$ cat src/rtl/alu_issue_queue.sv
// Operation FIFO and result register in front of the 5-bit shift+ALU stage.
// The head entry drives the ALU; its result is captured on issue and held for the consumer.
module alu_issue_queue #(
    parameter int DEPTH = 4,
    parameter int TAGW  = 3
) (
    input  logic                     clk,
    input  logic                     reset,
    input  logic                     in_valid,
    output logic                     in_ready,
    input  logic [4:0]               in_a,
    input  logic [4:0]               in_b,
    input  logic [2:0]               in_ctrl,
    input  logic [1:0]               in_shift,
    input  logic                     in_dir,
    output logic [4:0]               alu_a,
    output logic [4:0]               alu_b,
    output logic [2:0]               alu_ctrl,
    output logic [1:0]               alu_shift,
    output logic                     alu_dir,
    input  logic [4:0]               alu_result,
    input  logic [3:0]               alu_flags,
    output logic                     out_valid,
    input  logic                     out_ready,
    output logic [4:0]               out_result,
    output logic [3:0]               out_flags,
    output logic [TAGW-1:0]          out_tag,
    output logic                     out_illegal,
    output logic [$clog2(DEPTH):0]   count
);
    localparam int PW = $clog2(DEPTH);
    localparam int CW = PW + 1;
    localparam int EW = 16 + TAGW;
    localparam logic [CW-1:0] FULL = CW'(DEPTH);

    logic [EW-1:0]   mem_q [DEPTH];
    logic [EW-1:0]   mem_d [DEPTH];
    logic [PW-1:0]   wr_ptr_q, wr_ptr_d;
    logic [PW-1:0]   rd_ptr_q, rd_ptr_d;
    logic [CW-1:0]   count_q, count_d;
    logic [TAGW-1:0] tag_q, tag_d;
    logic            out_valid_q, out_valid_d;
    logic [4:0]      out_result_q, out_result_d;
    logic [3:0]      out_flags_q, out_flags_d;
    logic [TAGW-1:0] out_tag_q, out_tag_d;
    logic            out_illegal_q, out_illegal_d;

    logic [EW-1:0]   head;
    logic            empty;
    logic            push;
    logic            issue;
    logic            head_illegal;

    assign head         = mem_q[rd_ptr_q];
    assign empty        = (count_q == '0);
    assign in_ready     = (count_q != FULL);
    assign push         = in_valid & in_ready;
    assign issue        = ~empty & (~out_valid_q | out_ready);
    assign head_illegal = (head[12:11] == 2'b11);

    assign alu_a     = empty ? 5'd0 : head[4:0];
    assign alu_b     = empty ? 5'd0 : head[9:5];
    assign alu_ctrl  = empty ? 3'd0 : head[12:10];
    assign alu_shift = empty ? 2'd0 : head[14:13];
    assign alu_dir   = empty ? 1'b0 : head[15];

    assign out_valid   = out_valid_q;
    assign out_result  = out_result_q;
    assign out_flags   = out_flags_q;
    assign out_tag     = out_tag_q;
    assign out_illegal = out_illegal_q;
    assign count       = count_q;

    always_comb begin
        mem_d         = mem_q;
        wr_ptr_d      = wr_ptr_q;
        rd_ptr_d      = rd_ptr_q;
        count_d       = count_q;
        tag_d         = tag_q;
        out_valid_d   = out_valid_q;
        out_result_d  = out_result_q;
        out_flags_d   = out_flags_q;
        out_tag_d     = out_tag_q;
        out_illegal_d = out_illegal_q;

        if (push) begin
            mem_d[wr_ptr_q] = {tag_q, in_dir, in_shift, in_ctrl, in_b, in_a};
            wr_ptr_d        = wr_ptr_q + PW'(1);
            tag_d           = tag_q + TAGW'(1);
        end

        if (issue) begin
            rd_ptr_d      = rd_ptr_q + PW'(1);
            out_valid_d   = 1'b1;
            out_tag_d     = head[16 +: TAGW];
            out_illegal_d = head_illegal;
            // Illegal codes report a fixed zero result instead of the ALU output
            out_result_d  = head_illegal ? 5'd0 : alu_result;
            out_flags_d   = head_illegal ? 4'b0100 : alu_flags;
        end else if (out_ready) begin
            out_valid_d = 1'b0;
        end

        case ({push, issue})
            2'b10:   count_d = count_q + CW'(1);
            2'b01:   count_d = count_q - CW'(1);
            default: count_d = count_q;
        endcase
    end

    always_ff @(posedge clk) begin
        mem_q <= mem_d;
    end

    always_ff @(posedge clk) begin
        if (reset) begin
            wr_ptr_q      <= '0;
            rd_ptr_q      <= '0;
            count_q       <= '0;
            tag_q         <= '0;
            out_valid_q   <= 1'b0;
            out_result_q  <= '0;
            out_flags_q   <= '0;
            out_tag_q     <= '0;
            out_illegal_q <= 1'b0;
        end else begin
            wr_ptr_q      <= wr_ptr_d;
            rd_ptr_q      <= rd_ptr_d;
            count_q       <= count_d;
            tag_q         <= tag_d;
            out_valid_q   <= out_valid_d;
            out_result_q  <= out_result_d;
            out_flags_q   <= out_flags_d;
            out_tag_q     <= out_tag_d;
            out_illegal_q <= out_illegal_d;
        end
    end
endmodule

$ cat config.mk
export PLATFORM = ihp-sg13g2
export DESIGN_NAME = alu_issue_queue
export DESIGN_NICKNAME = d
export VERILOG_FILES = /design/src/rtl/alu_issue_queue.sv
export SDC_FILE = /design/constraint.sdc
export NUM_CORES = 1
export LEC_CHECK = 0
export ABC_AREA = 1
export BUFFER_PORTS_ARGS = -buffer_cell sg13g2_buf_2
export CAP_MARGIN = 30
export CORE_MARGIN = 20
export CORE_UTILIZATION = 50
export CTS_CLUSTER_DIAMETER = 200
export CTS_CLUSTER_SIZE = 5
export DETAILED_ROUTE_END_ITERATION = 7
export GPL_TIMING_DRIVEN = 0
export PLACE_DENSITY = 0.75
export SLEW_MARGIN = 10
export SYNTH_ARGS = -nofsm -noshare
export SYNTH_HDL_FRONTEND = slang
export SYNTH_SLANG_ARGS = --single-unit
$ cat constraint.sdc
create_clock -name clk -period 0.92 [get_ports clk]
set_input_delay 0.046 -clock clk [delete_from_list [all_inputs] [get_ports clk]]
set_output_delay 0.046 -clock clk [all_outputs]
set_load 0.05 [all_outputs]
# Word-level counts from Yosys, hierarchy flattened
# Cells that the tools add are included.
[word_totals] elab_cells=52 memories=0 ram_bits=0 latch_bits=0 inputBits=29 reg_bits=100 output_inout_bits=34 romBits=0
[classes] reduce_logical=4 shift=0 order_cmp=3 n_mux=16 mul=0 eq_ne=4 n_bitwise=7 div_mod_pow=0 add_sub_neg=5
[op_table] cell="$bwmux 76" n=1
[op_table] cell="$mux 19" n=3
[op_table] cell="$bmux 19 s2" n=1
[op_table] cell="$demux 19 s2" n=1
[op_table] cell="$mux 5" n=3
[op_table] cell="$add 3x1->3 const B" n=2
[op_table] cell="$ge 3x3->1 const B" n=2
[op_table] cell="$not 2->3" n=2
[op_table] cell="$pmux 3 s2" n=1
[op_table] cell="$add 2x1->2 const B" n=2
[op_table] cell="$eq 2x2->1 const B" n=2
[op_table] cell="$mux 4" n=1
[op_table] cell="$reduce_bool 2->1" n=2
[op_table] cell="$logic_not 3->1" n=1
[op_table] cell="$lt 3x1->1 const B" n=1
[op_table] cell="$mux 1" n=3
[op_table] cell="$mux 3" n=1
[op_table] cell="$ne 3x3->1 const B" n=1
[op_table] cell="$sub 3x1->3 const B" n=1
[op_table] cell="$and 1x1->1" n=2
[op_table] cell="$eq 2x1->1 const B" n=1
[op_table] cell="$mux 2" n=1
[op_table] cell="$not 1->1" n=2
[op_table] cell="$logic_and 1x1->1" n=1
[op_table] cell="$or 1x1->1" n=1

# Logic depth before layout (Yosys ltp)
[logic_depth] word_depth=6 depth_mapped=9 ltp_nobuf=8

# Worst setup path after synthesis
# Ideal clock, no wire load.
[synth_path] path_kind="register to register" from="reg count_q[0], in the netlist count[0]" to="reg mem_q[54] in the netlist's numbering" setup_time_ns=0.127 period_less_slack_ns=1.268 t_required_ns=0.793 path_buffers=2 arrival_time_ns=1.141 setup_slack_ns=-0.348 path_stages_with_launch=9 cell_sequence="dfrbpq_1 nor2_2 nand2_2 nand2_2 nor2_2 nand2_2 buf_8 buf_4 o21ai_1"
[synth_via] elab_chain_len=2
[synth_rtl] element="start: declaration" line_no="40" source="logic [CW-1:0] count_q, count_d;"
[synth_rtl] element="start signal: assignment" line_no="129" source="count_q <= count_d;"
[synth_rtl] element="$ne 3x3->1" line_no="56" source="assign in_ready = (count_q != FULL);"
[synth_rtl] element="named net in_ready" line_no="10" source="output logic in_ready,"
[synth_rtl] element="$and 1x1->1" line_no="57" source="assign push = in_valid & in_ready;"
[synth_rtl] element="end signal: assignment" line_no="112" source="mem_q <= mem_d;"
[synth_rtl] element="end: declaration" line_no="36" source="logic [EW-1:0] mem_q [DEPTH];"
# The timed path passes the listed nets, and every way through them passes these cells.
# A chain may end at the register's enable or synchronous reset.

# Worst setup path in the final report
[layout_path] from="reg count_q[1], in the netlist count[1]" to="reg mem_q[11] in the netlist's numbering"
[layout_via] elab_chain_len=2
[layout_rtl] element="$ne 3x3->1" line_no="56"
[layout_rtl] element="$and 1x1->1" line_no="57"
# Every way passes these cells.

==> results.toml <==
[sta]
fin_hold_ws_ps = 143
maxSlewViolCount = 0
max-slew-margin-rel_pct = 89.9
rsz0062_at_grt = "true"
max_freq_ghz = 0.717
worst_pin_slew_ps = 254
skew_ps = 11.5
finalSetupViolCount = 116
hold_viol = 0
finalCriticalPeriod_ps = 1390
fin_ws_ps = -474
post-route-period-util_pct = 152
fanout_violations = 1

[worst_setup_path]
slowest_stage = "dfrbpq_2"
crit_path_max_fanout = 8
worstSetupStartpointType = "flop"
crit_path_end_kind = "flop"
worst-endpoint-arrival_ps = 1600
cp_slowest_stage_delay_ps = 220
cp.required_ps = 1120
critPathKind = "flop to flop"
crit_chain = "nor2_2 -> buf_2 -> nand2_2 -> nand2_2 -> nor2_2 -> buf_2 -> nand2_2 -> buf_8 -> buf_16 -> buf_16 -> buf_16 -> o21ai_1"

[layout]
layout.nets = 885
drive_gt1_share_pct = 34.1
antennaDiodeCount = 0
finalInstanceArea_um2 = 14300
synthToLayoutAreaGrowth_pct = 65.1
layout.cells.non_filler = 866

[logic_synthesis]
yosys.area.top_type = "dfrbpq_1"
synth_most_common_cell = "nand2_1"
yosys_warnings = 1
synth.distinct_cells = 21
ys_seq_area_share_pct = 56.7
synthFlopType = "dfrbpq_1"
synth_area_leaders = "dfrbpq_1 57%, o21ai_1 10%, nand2_1 9.7%"
post_synth_inst_count = 545
synth_common_cells = "116 x nand2_1, 100 x dfrbpq_1, 98 x o21ai_1, 49 x a21oi_1, 43 x inv_1"
synth-seq-cells = 100
synth.cell_area_um2 = 8650
synth_top_area_share_pct = 56.7
syn-mean-instance-area_um2 = 15.9

[job]
drv_cap = 0

[clocking]
clock_latency_ps = 350
cts_buffers = 17
numClockSinks = 100
ctsLongestPathBuffers = 2
clkTransAtPathRegs_ps = 40
cts_tree = "built"
cts_root_buf = "buf_4"
htree_levels = 4

[route]
ant_nets = 0
avgViaCountPerCell = 6.45
finalWirelength_um = 29900
drc_errors = 0
num_vias = 5582
wl_per_cell_um = 34.5
firstDrtPassIters = 5
drt_iter0_drc = 565

[place]
gp_congestion = 0.489
io_buffers = 61
post-dp-hpwl_um = 13900
placed_area_um2 = 10400
dp.cells = 740

[power]
clockPowerShare_pct = 14.0
peakVddDrop_v = 0.0206
p_leak_nw = 338
sw_frac_of_total_pct = 32.4
comb_power_share_pct = 43.1
p_per_area_nw_per_um2 = 1310
p_int_mw = 12.6
power_frac_seq_pct = 42.9
power.switching_mw = 6.05

[die]
taps = 0
rows = 34
die_h_um = 171
chipWidth_um = 171
core_area_um2 = 16800
num_io_pins = 63
start_util_pct = 51.3
die-area_um2 = 29400

[outcome]
status = "complete, but fails checks"
violations = "max-fanout violations, negative setup slack"

[global_routing]
grt_pass1_vias = 4883
grt_most_used_layer = "Metal2"
grtUsagemetal2_pct = 30.8
track_usage_pct = 11.4
overflow = 0
grt_pass1_wl_um = 36700
antenna_found_initial = 0
globalRoutemetal3Util_pct = 15.5
grt_max_degree = 17
use_metal4_pct = 1.35

[hold_path]
min_path_type = "input port to flop"
==> layer usage <==
| metal | vias to the layer above | wire (um) |
|---|---|---|
| Metal3 | 489 | 10900 |
| Metal5 | - | 69 |
| Metal1 | 2402 | - |
| Metal2 | 2678 | 15200 |
| Metal4 | 13 | 3710 |
==> cells by family (layout without fill, tap and decap cells) <==
kind of cell / Yosys count / after routing / synth area share [%]
muxes: 3 / 3 / 0.630
DFF: 100 / 100 / 56.7
other: 1 / 100 / 0.0839
and+or+nand+nor: 210 / 210 / 19.5
buffers and inverters: 79 / 301 / 6.99
AOI/OAI and AO/OA: 152 / 152 / 16.1
==> state kept, by name, summed over array words and instances, names as in the netlist <==
register	flops
count	3
mem_q	76
out_flags	4
out_illegal	1
out_result	5
out_tag	3
out_valid	1
rd_ptr_q	2
tag_q	3
wr_ptr_q	2
==> stage by stage <==
stage	setup TNS (ps)	utilization [%]	worst slack [ps]	power, mW
2_1_floorplan	-9900	-	-220	11.1
3_3_place_gp	-11670	60.1	-232	12.2
3_5_place_dp	-45660	61.6	-628	12.6
4_1_cts	-20480	80.3	-399	17.2
5_1_grt	-45960	84.7	-543	19.2
6_report	-37460	84.7	-474	18.7
==> worst paths after layout <==
check / endpoint / cells after the start / slack (ps) / startpoint
setup / recovery: mem_q[11] / 12 / -470 / count[1]
hold / removal: wr_ptr_q[0] / 5 / 140 / in_valid
setup reg to reg: mem_q[11] / 12 / -470 / count[1]
hold reg to reg: mem_q[60] / 2 / 290 / mem_q[60]
==> timing repair <==
| item | 4_1_cts | 5_1_grt |
|---|---|---|
| setup endpoints to repair | 110 | 118 |
| resized for setup | 240 | 117 |
| hold buffers | 27 | 0 |
| endpoints found under the hold margin | 78 | 0 |
| setup buffers | 67 | 35 |
| pin swaps | 36 | 29 |
==> cells in the final DEF (no fill, tap or decap), types with 9 or more instances in the layout <==
cell	Yosys	final
buf_8	2	67
buf_16	0	38
nand3_1	19	19
a21oi_2	1	23
dfrbpq_1	100	94
buf_1	15	39
nor3_2	0	9
inv_1	43	53
nand2_1	116	62
nand2_2	5	59
nand2b_1	34	34
a21oi_1	49	27
o21ai_1	98	98
tiehi	1	100
buf_2	10	66
dlygate4sd3_1	0	27
==> critical path, delay by kind of cell (launching register included) <==
kind / cells / cell delay (ps)
and+or+nand+nor: 5 / 360
AOI/OAI and AO/OA: 1 / 120
DFF: 1 / 220
buffers and inverters: 6 / 530
==> power groups by stage <==
stage               Sequential (mW)  Combinational [mW]  Clock [mW]
global route                   8.08                8.41        2.73
CTS                            7.86                6.81        2.50
global placement               7.87                4.33           0
finish                         8.03                8.05        2.62
floorplan                      8.20                2.85           0
detailed placement             7.91                4.65           0
==> layout make-up <==
type	count	area, um^2
Clock buffer	17	392
Clock inverter	12	65.3
Multi-Input combinational cell	365	3570
Tie cell	100	726
Timing Repair Buffer	200	3680
Buffer	28	668
Sequential cell	100	4910
Fill cell	479	2570
Inverter	44	259
Note: power is estimated with default switching activity, not from simulation.
